$ cat src/rtl/reg_update_scheduler.sv
// ---------------------------------------------------------------------------
// reg_update_scheduler
//
// Arbitrates register writes from two requesters (0: SPI, 1: on-chip host)
// into a bank of five shadow registers, and copies modified shadows into the
// active registers that drive the PWM datapath only at a PWM period boundary,
// so the PWM never sees a half-updated configuration.
//
// Ports
//   clk             system clock, rising edge
//   rst_n           asynchronous active-low reset
//   req0_valid/addr/data, req1_valid/addr/data
//                   write requests; held stable until the matching ready
//   req0_ready, req1_ready
//                   registered one-cycle accept strobes, never both high
//   period_end      one-cycle pulse at the PWM period boundary
//   reg_out0..4     active register values
//   err_pulse       one-cycle flag for a dropped out-of-range write
//   err_count       saturating count of dropped writes
//   update_pending  high while any shadow holds a value not yet made active
//
// Timing: a request sampled in IDLE gives ready on the next cycle (ACCEPT),
// err_pulse on the cycle after (COMMIT), and the shadow/dirty update on the
// edge that leaves COMMIT. One write per three cycles at most.
//
// MAX_ADDR selects the highest legal address; the register bank itself has
// five entries, so MAX_ADDR is expected to be at most 4.
// ---------------------------------------------------------------------------
module reg_update_scheduler #(
    parameter int MAX_ADDR = 4
) (
    input  logic       clk,
    input  logic       rst_n,
    input  logic       req0_valid,
    input  logic [6:0] req0_addr,
    input  logic [7:0] req0_data,
    input  logic       req1_valid,
    input  logic [6:0] req1_addr,
    input  logic [7:0] req1_data,
    output logic       req0_ready,
    output logic       req1_ready,
    input  logic       period_end,
    output logic [7:0] reg_out0,
    output logic [7:0] reg_out1,
    output logic [7:0] reg_out2,
    output logic [7:0] reg_out3,
    output logic [7:0] reg_out4,
    output logic       err_pulse,
    output logic [7:0] err_count,
    output logic       update_pending
);

    localparam int         NUM_REGS = 5;
    localparam logic [6:0] MAX_A    = 7'(MAX_ADDR);

    typedef enum logic [1:0] {
        IDLE   = 2'd0,
        ACCEPT = 2'd1,
        COMMIT = 2'd2
    } state_t;

    state_t                 state;
    state_t                 state_nxt;

    // last_gnt holds the id of the most recent grantee; resetting it to 1
    // makes requester 0 win the first contended arbitration.
    logic                   last_gnt;
    logic                   gnt_sel;
    logic [6:0]             lat_addr;
    logic [7:0]             lat_data;
    logic                   addr_ok;
    logic                   commit_wr;

    logic [7:0]             shadow [NUM_REGS];
    logic [7:0]             active [NUM_REGS];
    logic [NUM_REGS-1:0]    dirty;
    logic [NUM_REGS-1:0]    dirty_nxt;

    // State register.
    always_ff @(posedge clk or negedge rst_n) begin
        if (!rst_n) begin
            state <= IDLE;
        end else begin
            state <= state_nxt;
        end
    end

    // Next-state logic. Only IDLE looks at the requests; ACCEPT and COMMIT
    // always advance, which fixes the three-cycle cadence.
    always_comb begin
        state_nxt = state;
        case (state)
            IDLE:    if (req0_valid || req1_valid) state_nxt = ACCEPT;
            ACCEPT:  state_nxt = COMMIT;
            COMMIT:  state_nxt = IDLE;
            default: state_nxt = IDLE;
        endcase
    end

    // Grant choice, address legality and the next dirty vector.
    // Dirty bits are cleared by period_end first and then the committing
    // write re-sets its own bit, so a write landing on the same edge as
    // period_end stays pending for the following period.
    always_comb begin
        gnt_sel   = req1_valid && (!req0_valid || !last_gnt);
        addr_ok   = (lat_addr <= MAX_A);
        commit_wr = (state == COMMIT) && addr_ok;
        dirty_nxt = dirty;
        if (period_end) begin
            dirty_nxt = '0;
        end
        if (commit_wr) begin
            for (int i = 0; i < NUM_REGS; i++) begin
                if (lat_addr == 7'(i)) begin
                    dirty_nxt[i] = 1'b1;
                end
            end
        end
    end

    // Request capture and ready strobes. The addr/data are latched when the
    // grant is made, so a requester that drops valid early is still
    // committed with what was captured.
    always_ff @(posedge clk or negedge rst_n) begin
        if (!rst_n) begin
            last_gnt   <= 1'b1;
            lat_addr   <= '0;
            lat_data   <= '0;
            req0_ready <= 1'b0;
            req1_ready <= 1'b0;
        end else begin
            req0_ready <= 1'b0;
            req1_ready <= 1'b0;
            if (state == IDLE && (req0_valid || req1_valid)) begin
                last_gnt   <= gnt_sel;
                lat_addr   <= gnt_sel ? req1_addr : req0_addr;
                lat_data   <= gnt_sel ? req1_data : req0_data;
                req0_ready <= !gnt_sel;
                req1_ready <= gnt_sel;
            end
        end
    end

    // Shadow/active bank, dirty tracking and error reporting.
    // The active copy reads the shadow value from before this edge, so a
    // write committing on a period_end edge is not made active yet.
    always_ff @(posedge clk or negedge rst_n) begin
        if (!rst_n) begin
            for (int i = 0; i < NUM_REGS; i++) begin
                shadow[i] <= '0;
                active[i] <= '0;
            end
            dirty          <= '0;
            update_pending <= 1'b0;
            err_pulse      <= 1'b0;
            err_count      <= '0;
        end else begin
            dirty          <= dirty_nxt;
            update_pending <= |dirty_nxt;
            err_pulse      <= (state == ACCEPT) && !addr_ok;
            if (state == COMMIT && !addr_ok && err_count != 8'hFF) begin
                err_count <= err_count + 8'd1;
            end
            for (int i = 0; i < NUM_REGS; i++) begin
                if (period_end && dirty[i]) begin
                    active[i] <= shadow[i];
                end
                if (commit_wr && lat_addr == 7'(i)) begin
                    shadow[i] <= lat_data;
                end
            end
        end
    end

    assign reg_out0 = active[0];
    assign reg_out1 = active[1];
    assign reg_out2 = active[2];
    assign reg_out3 = active[3];
    assign reg_out4 = active[4];

endmodule

$ cat config.mk
export PLATFORM = asap7
export DESIGN_NAME = reg_update_scheduler
export DESIGN_NICKNAME = d
export VERILOG_FILES = /design/src/rtl/reg_update_scheduler.sv
export SDC_FILE = /design/constraint.sdc
export NUM_CORES = 1
export LEC_CHECK = 0
export BUFFER_PORTS_ARGS = -buffer_cell BUFx2_ASAP7_75t_R
export CORE_ASPECT_RATIO = 2
export CORE_MARGIN = 2
export CORE_UTILIZATION = 60
export CORNER = TC
export CTS_CLUSTER_DIAMETER = 5
export DETAILED_ROUTE_END_ITERATION = 6
export PLACE_DENSITY = 0.84
export SYNTH_ARGS = -nofsm -noshare
export SYNTH_HDL_FRONTEND = slang
export SYNTH_SLANG_ARGS = --single-unit
$ cat constraint.sdc
# times in ps, capacitances in fF
create_clock -name clk -period 624 [get_ports clk]
set_input_delay 124.8 -clock clk [delete_from_list [all_inputs] [get_ports clk]]
set_output_delay 124.8 -clock clk [all_outputs]
set_load 2 [all_outputs]
==> results of run 1 <==
-- stage by stage --
step	setup slack (ps)	util, %	instance area, um^2	power [uW]
after floorplan	364	-	81.5	563
after global placement	292	72.5	89.5	622
after detailed placement	287	72.5	89.5	630
after CTS	288	76.5	94.4	862
after global routing	280	76.5	94.4	885
final	289	76.5	94.4	860
-- cell families after synthesis --
logic type	synth area share [%]
buffers and inverters	6.95
XOR/XNOR	0.914
AO/OA/AOI/OAI	18.0
flip-flops	56.9
other	0.0571
AND/OR/NAND/NOR	17.1
-- worst paths after layout --
path | startpoint | endpoint | slack [ps] | cells past startpoint
max | err_count[4] | err_count[4] | 289 | 2
min | rst_n | reg_out0[5] | 54 | 1
max reg2reg | state[0] | lat_data[5] | 323 | 5
min reg2reg | shadow[2] | shadow[2] | 57 | 1
max in group asynchronous | rst_n | shadow[4] | 448 | 2
min in group clk | shadow[2] | shadow[2] | 57 | 1
-- power by group --
| group | leakage, uW | internal, uW | switching, uW |
|---|---|---|---|
| Sequential | 0.0192 | 303 | 85.9 |
| Clock | 0.00693 | 150 | 83.4 |
| Combinational | 0.0412 | 113 | 125 |
-- area by class of cell --
type                            count  area [um^2]
Tap cell                          116         3.38
Sequential cell                   115         43.6
Multi-Input combinational cell    255         27.6
Inverter                           79         3.50
Timing Repair Buffer               87         6.43
Clock buffer                       27         4.67
Tie cell                          115         5.03
Fill cell                         611         29.0
Clock inverter                      3        0.219
-- Yosys cell counts --
library cell / number / area share (%)
OR4x1: 1 / 0.13
INVx2: 1 / 0.076
AO21x1: 11 / 1.3
INVx3: 1 / 0.095
OR3x1: 8 / 0.91
OA211x2: 3 / 0.46
OAI21x1: 3 / 0.46
AND5x2: 5 / 1.9
BUFx12f: 1 / 0.34
NAND2x1: 18 / 2.1
NAND2x2: 2 / 0.38
AND2x2: 23 / 2.6
AND4x2: 2 / 0.30
AND3x1: 48 / 5.5
DFFASRHQNx1: 115 / 57
BUFx6f: 3 / 0.57
AOI211x1: 1 / 0.23
AO221x1: 4 / 0.76
INVx1: 77 / 4.4
TIEHIx1: 1 / 0.057
AO32x1: 2 / 0.30
AO221x2: 9 / 1.9
NOR2x1: 15 / 1.7
BUFx3: 2 / 0.23
AND4x1: 2 / 0.27
XNOR2x1: 4 / 0.91
AOI21x1: 63 / 9.6
OA21x2: 23 / 3.1
AND5x1: 1 / 0.15
BUFx2: 13 / 1.2
OR5x1: 4 / 0.61
AND2x4: 3 / 0.57
-- registers in the layout, indices dropped and copies added (netlist names) --
name / flops
dirty: 5
last_gnt: 1
reg_out4: 8
reg_out2: 8
reg_out0: 8
update_pending: 1
err_count: 8
reg_out1: 8
state: 2
req1_ready: 1
reg_out3: 8
lat_addr: 7
req0_ready: 1
err_pulse: 1
shadow: 40
lat_data: 8
-- critical path, cell delays in order, from the launching register on --
cell	delay [ps]
DFFASRHQNx1	76
INVx1	25
BUFx2	27
-- routing by layer --
| metal | vias up | wire length (um) | GRT usage, % | part of all wire (%) |
|---|---|---|---|---|
| M2 | 2730 | 447 | 13.7 | 29 |
| M3 | 332 | 867 | 17.8 | 57 |
| M4 | 65 | 133 | 2.94 | 8.7 |
| M1 | 1845 | - | - | - |
| M7 | - | 0 | 0 | 0 |
| M5 | 0 | 83 | 3.24 | 5.4 |
| M6 | 0 | 0 | 0 | 0 |
==> metrics.txt, run 1 <==
status completed; WP data required 499 ps; Worst IR Drop VDD 2300 uV; Clock Latency Late Sink 83 ps; most frequent cells in the layout 115 x DFFASRHQNx1, 115 x TIEHIx1, 90 x BUFx2; RePlAce Congestion 0.573; # H-tree levels 4; First DRT Iteration DRCs 162; Post-CTS Hold Fix Bufs 0; Post-Syn Instances 469; clock slew at reported path FFs 13 ps; Residual DRC 0; Vias/cell 6.24; TritonCTS buffer count 17; worst-path fanout max 5; Pre-antenna DRT Iters 4; Area growth, synth to finish 23.3%; effective utilization at floorplan 62.0%; global-route wire length before repair 2.44 mm; post-route ant nets 0; Max-Cap Viols 0; Post-Syn Area per Cell 0.163 um^2; Least-Margin Pin Slew 146 ps; P per Cell Area 9110 nW/um^2; Hold Crit Class primary input to asynchronous set/reset pin; Core Region 123 um^2; IO Port Bufs 86; Min Hold Slack 54.2 ps; post-synthesis sequential area ratio 56.9%; Total Wirelength 1.53 mm; overall global routing resource usage 7.80%; leakage 0.0673 uW; Final Hold Fails 0; worst relative slew slack 54.5%; startpoint types flip-flop; I/O pins 87; Max Slew Vio Count 0; final period utilization 53.7%; synth warn 1; cts repair resizes 0; CP arrival 210 ps; dpl hpwl 1.19 mm; root buffer cell BUFx4; unrepaired setup endpoints after global routing false; chip width 12.0 um; die area 239 um^2; area of the mapped netlist 76.6 um^2; GRT overflow 0; DIE HEIGHT 20.0 um; worst setup path class flip-flop to output pin; Rows 58; CTS Buffer Depth 2; ant diodes 0; largest net degree at the start of global routing 79; FF+latch count, synth 115; Post-CTS Setup Bufs 0; Netlist cell types 32; number of global-route vias before repair 4765; Tmin final 335 ps; WL/cell 1.92 um; dpl cells 767; final setup vio count 0; share of cells above drive strength 1 27.8%; total negative slack 0 ps; Worst Skew 5.99 ps; CTS tree built; Max Clock Freq 2990 MHz; Clock Sinks 115; Via Count 4972; Post-Layout Cell Count 797; nets 705; Worst setup EP type output pin
(Power assumes the default switching activity.)
==> run 2: changes to the inputs <==
--- a/config.mk
+++ b/config.mk
@@ -8,11 +8,11 @@
 export BUFFER_PORTS_ARGS = -buffer_cell BUFx2_ASAP7_75t_R
 export CORE_ASPECT_RATIO = 2
 export CORE_MARGIN = 2
-export CORE_UTILIZATION = 60
+export CORE_UTILIZATION = 52
 export CORNER = TC
 export CTS_CLUSTER_DIAMETER = 5
 export DETAILED_ROUTE_END_ITERATION = 6
-export PLACE_DENSITY = 0.84
+export PLACE_DENSITY = 0.78
 export SYNTH_ARGS = -nofsm -noshare
 export SYNTH_HDL_FRONTEND = slang
 export SYNTH_SLANG_ARGS = --single-unit
==> constraint.sdc (replaced) <==
# times in ps, capacitances in fF
create_clock -name clk -period 284 [get_ports clk]
set_input_delay 56.8 -clock clk [delete_from_list [all_inputs] [get_ports clk]]
set_output_delay 56.8 -clock clk [all_outputs]
set_load 2 [all_outputs]
==> run 2 against run 1 <==
Die area increased by 11%. Flip-flop and latch count is the same. Global-route usage decreased by 0.62 points. Worst hold slack worse by 49 ps. Final cell count grew 5.5%. Sequential share of layout area decreased by 1.7 points. Critical endpoint is now shadow[20]. Largest cell class unchanged. Largest power group unchanged.
==> metrics.txt, run 2 (synthesis results as in run 1) <==
Rows 62 (+6.9%); DIE HEIGHT 21.2 um (+5.9%); Pint 1310 uW (+130%); Clock Latency Late Sink 83 ps (about the same); Via Count 5017 (+0.91%); CTS Buffer Depth 2 (unchanged); CTS tree built; WL M3 895 um (+3.2%); effective utilization at floorplan 53.9% (-8.1 points); Worst IR Drop VDD 8180 uV (+260%); most frequent cells in the layout 115 x DFFASRHQNx1, 115 x TIEHIx1, 108 x BUFx2; Total Wirelength 1.55 mm (+0.85%); Top reg by flops shadow; WL/cell 1.84 um (-4.4%); worst setup path class flip-flop to flip-flop; clock slew at reported path FFs 13 ps (about the same); Sw Share 33.5% (-0.66 points); wire length on M2 458 um (+2.5%); # H-tree levels 4 (unchanged); cell breakdown of the critical path AND4x1 > BUFx3 > AND5x2 > NAND2x2 > AOI21x1; final setup vio count 0 (unchanged); Least-Margin Pin Slew 92.4 ps (-53.2 ps); P per Cell Area 20100 nW/um^2 (+120%); dpl hpwl 1.24 mm (+3.9%); chip width 12.6 um (+4.9%); Max-Cap Viols 0 (unchanged); ant diodes 0 (unchanged); Hold Crit Class primary input to flip-flop; overall global routing resource usage 7.17% (-0.62 points); Overall Power 1970 uW (+130%); unrepaired setup endpoints after global routing false; Min Hold Slack 5.07 ps (-49.1 ps); Max Clock Freq 3670 MHz; nets 740 (+5.0%); Worst Skew 5.21 ps (-0.775 ps); Worst setup EP type flip-flop; final period utilization 96.0%; final core occ 69.0% (-7.5 points); share of cells above drive strength 1 31.4% (+3.6 points); Post-CTS Setup Bufs 0 (unchanged); combinational share of power 30.4% (+2.8 points); Clock Sinks 115 (unchanged); Largest register FFs 40 (unchanged); global-route wire length before repair 2.47 mm (+1.1%); sequential share of power 41.6% (-3.7 points); number of global-route vias before repair 4865 (+2.1%); die area 266 um^2 (+11%); Residual DRC 0 (unchanged); Pre-antenna DRT Iters 4 (unchanged); delay of the slowest critical-path stage 62 ps (-14 ps); NetSw 659 uW (+120%); Final Hold Fails 0 (unchanged); startpoint types flip-flop; post-route ant nets 0 (unchanged); worst-path fanout max 9 (+4); GRT overflow 0 (unchanged); dpl cells 789 (+2.9%); top layer in use M5; total negative slack 0 ps (unchanged); TritonCTS buffer count 17 (unchanged); IO Port Bufs 86 (unchanged); M4 routed WL 130 um (-2.3%); Area growth, synth to finish 27.9%; RePlAce Congestion 0.565 (-1.5%); Worst path slowest cell DFFASRHQNx1; CP arrival 334 ps (+124 ps); Tmin final 273 ps; Vias/cell 5.97 (-4.4%); largest net degree at the start of global routing 53 (-33%); root buffer cell BUFx4; Max Slew Vio Count 0 (unchanged); Core Region 142 um^2 (+15%); I/O pins 87 (unchanged); clock share of power 28.0% (+0.8 points); status completed; WP data required 345 ps (-154 ps); leakage 0.0713 uW (+5.8%); Post-Layout Cell Count 841 (+5.5%); First DRT Iteration DRCs 124 (-23%); worst relative slew slack 71.1% (+17 points)
## run 2: critical path: cells and delay by family, from the launching register on
family / cells / cell delay (ps)
buf+inv: 1 / 33
flops: 1 / 62
compound gates: 1 / 18
simple gates: 3 / 136
## run 2: stage by stage
step,area [um^2],worst slack (ps)
2_1_floorplan,81.5,35.4
3_3_place_gp,91.1,20.4
3_5_place_dp,91.1,10.1
4_1_cts,97.2,11.2
5_1_grt,97.9,2.87
6_report,97.9,11.4
## run 2: worst paths after layout
path | from | endpoint | slack [ps] | cells past startpoint
max | lat_addr[6] | shadow[20] | 11 | 5
min reg2reg | shadow[36] | shadow[36] | 57 | 1
min | req1_data[5] | lat_data[5] | 5 | 2
min in group asynchronous | rst_n | err_pulse | 9 | 3
max in group asynchronous | rst_n | lat_data[1] | 194 | 4
max reg2reg | lat_addr[6] | shadow[20] | 11 | 5
## run 2: cell type report
type,count,area (um^2)
well taps,124,3.62
multi-input cells,255,27.6
fillers,747,44.0
clock inverters,5,0.423
repair buffers,122,9.30
inverters,79,3.50
clock buffers,26,4.88
flip-flops and latches,115,43.6
tie cells,115,5.03
## run 2: layer usage
| layer | vias up | global-route usage, % |
|---|---|---|
| M1 | 1919 | - |
| M2 | 2793 | 12.1 |
| M3 | 246 | 16.9 |
| M4 | 59 | 2.93 |
| M5 | 0 | 2.70 |
| M6 | 0 | 0 |
| M7 | - | 0 |
## run 2: power groups by stage
| stage | Sequential, uW | Clock (uW) | Combinational [uW] |
|---|---|---|---|
| finish | 819 | 551 | 597 |
| global route | 831 | 571 | 632 |
| CTS | 821 | 554 | 597 |
| detailed placement | 829 | 0 | 582 |
| global placement | 825 | 0 | 571 |
| floorplan | 801 | 0 | 436 |
## run 2: repair_timing
action,in CTS,in global routing
hold buffers,11,10
resized for setup,0,0
endpoints found under the hold margin,28,9
==> run 3: changes to the inputs <==
--- a/config.mk
+++ b/config.mk
@@ -6,12 +6,13 @@
 export NUM_CORES = 1
 export LEC_CHECK = 0
 export BUFFER_PORTS_ARGS = -buffer_cell BUFx2_ASAP7_75t_R
-export CORE_ASPECT_RATIO = 2
 export CORE_MARGIN = 2
 export CORE_UTILIZATION = 52
 export CORNER = TC
 export CTS_CLUSTER_DIAMETER = 5
 export DETAILED_ROUTE_END_ITERATION = 6
+export HOLD_SLACK_MARGIN = 10.0
+export MAX_ROUTING_LAYER = M5
 export PLACE_DENSITY = 0.78
 export SYNTH_ARGS = -nofsm -noshare
 export SYNTH_HDL_FRONTEND = slang
==> run 3 against run 2 <==
Global-route usage increased by 2.5 points. Flip-flop and latch count unchanged. Clock skew fell by 0.18 ps.
==> metrics.txt, run 3 (synthesis results as in run 1) <==
status completed; Pre-antenna DRT Iters 4 (unchanged); overall global routing resource usage 9.67% (+2.5 points); GRT busiest layer M2; worst setup path startpoint err_count[4]; CTS Buffer Depth 2 (unchanged); global-route wire length before repair 2.51 mm (+1.7%); final instance area 97.2 um^2 (-0.80%); I/O pins 87 (unchanged); ant diodes 0 (unchanged); largest net degree at the start of global routing 38 (-28%); Worst setup EP type output pin; Worst Skew 5.03 ps (-0.182 ps); GRT overflow 0 (unchanged); GRT M4 Usage 3.53% (+0.61 points); # H-tree levels 4 (unchanged); Critical R2R Launch lat_addr[4]; clock slew at reported path FFs 13 ps (about the same); WL/cell 1.91 um (+3.8%); register-to-register setup slack 20 ps (+8 ps); dpl hpwl 1.16 mm (-6.3%); placed instance area 89.6 um^2 (-1.7%); Largest register FFs 40 (unchanged); share of cells above drive strength 1 31.8% (+0.42 points); root buffer cell BUFx4; IO Port Bufs 86 (unchanged); final setup vio count 0 (unchanged); Worst IR Drop VDD 4630 uV (-43%); final period utilization 93.7% (-2.3 points); Overall Power 1990 uW (+1.3%); worst relative slew slack 69.2% (-2.0 points); First DRT Iteration DRCs 116 (-6.5%); Least-Margin Pin Slew 98.6 ps (+6.24 ps); Total Wirelength 1.54 mm (-0.26%); DIE HEIGHT 16.1 um (-24%); effective utilization at floorplan 53.5% (-0.43 points); Tmin final 266 ps (-6.45 ps); M2 global-route usage 16.0% (+3.9 points); unrepaired setup endpoints after global routing false; Area growth, synth to finish 26.9%; Hold Crit Class primary input to flip-flop; Core Region 143 um^2 (+0.80%); WP data required 227 ps (-118 ps); nets 744 (+0.54%); Post-Place Worst Slack 9.92 ps (-0.211 ps); min-delay src req0_addr[6]; Residual DRC 0 (unchanged); Max Clock Freq 3760 MHz (+2.4%); chip width 16.1 um (+28%); startpoint types flip-flop; Vias/cell 6.29 (+5.5%); worst-path fanout max 5 (-4); Final Hold Fails 0 (unchanged); Top reg by flops shadow; grt M3 use 14.6% (-2.3 points); Min Hold Slack 17.5 ps (+12.4 ps); Clock Latency Late Sink 82 ps (about the same); number of global-route vias before repair 4949 (+1.7%); most frequent cells in the layout 115 x BUFx2, 115 x DFFASRHQNx1, 115 x TIEHIx1; Clock Sinks 115 (unchanged); worst setup path class flip-flop to output pin; CP arrival 209 ps (-125 ps); P per Cell Area 20500 nW/um^2 (+2.1%); Max Slew Vio Count 0 (unchanged); Rows 44 (-29%); die area 260 um^2 (-2.2%); worst setup margin 17.8 ps (+6.45 ps); CTS tree built; RePlAce Congestion 0.647 (+15%); total negative slack 0 ps (unchanged); TritonCTS buffer count 17 (unchanged); Via Count 5083 (+1.3%); Max-Cap Viols 0 (unchanged); leakage 0.0714 uW (+0.20%); post-route ant nets 0 (unchanged)
==> run 3: cell type report <==
class                           instances  area (um^2)
Tap cell                               88         2.57
Clock inverter                          1       0.0729
Multi-Input combinational cell        255         27.6
Tie cell                              115         5.03
Clock buffer                           29         5.28
Timing Repair Buffer                  126         9.51
Fill cell                             687         45.9
Sequential cell                       115         43.6
Inverter                               79         3.50
==> run 3: repair_timing <==
| item | in CTS | in global routing |
|---|---|---|
| setup buffers | 0 | 2 |
| hold buffers | 27 | 0 |
| endpoints found under the setup margin | 0 | 16 |
| endpoints found under the hold margin | 36 | 0 |
| resized for setup | 0 | 1 |
==> run 3: worst max-delay path: stages, from the launching register on <==
cell and delay (ps):
DFFASRHQNx1 76, INVx1 25, BUFx2 26
==> run 3: per-layer routing <==
metal	routed length [um]	share of wire (%)
M2	547	35
M3	755	49
M4	196	13
M5	42	2.7
M6	0	0
M7	0	0
==> run 3: final timing paths <==
| path | depth (start not counted) | end |
|---|---|---|
| max | 2 | err_count[4] |
| max in group asynchronous | 5 | dirty[0] |
| max reg2reg | 4 | shadow[12] |
| min | 3 | lat_addr[6] |
| min reg2reg | 1 | shadow[20] |
| min in group asynchronous | 4 | last_gnt |
==> run 3: per-stage QoR <==
stage / std cells / utilization, %
after floorplan: 583 / -
after global placement: 749 / 62.6
after detailed placement: 749 / 62.6
after CTS: 806 / 67.7
after global routing: 808 / 67.9
final: 808 / 67.9
==> run 3: power by group <==
group | internal [uW] | total [uW] | leakage (uW) | switching (uW)
registers | 666 | 823 | 0.0192 | 157
clock network | 373 | 555 | 0.00773 | 181
logic | 297 | 613 | 0.0445 | 316
total | 1340 | 1990 | 0.0714 | 654
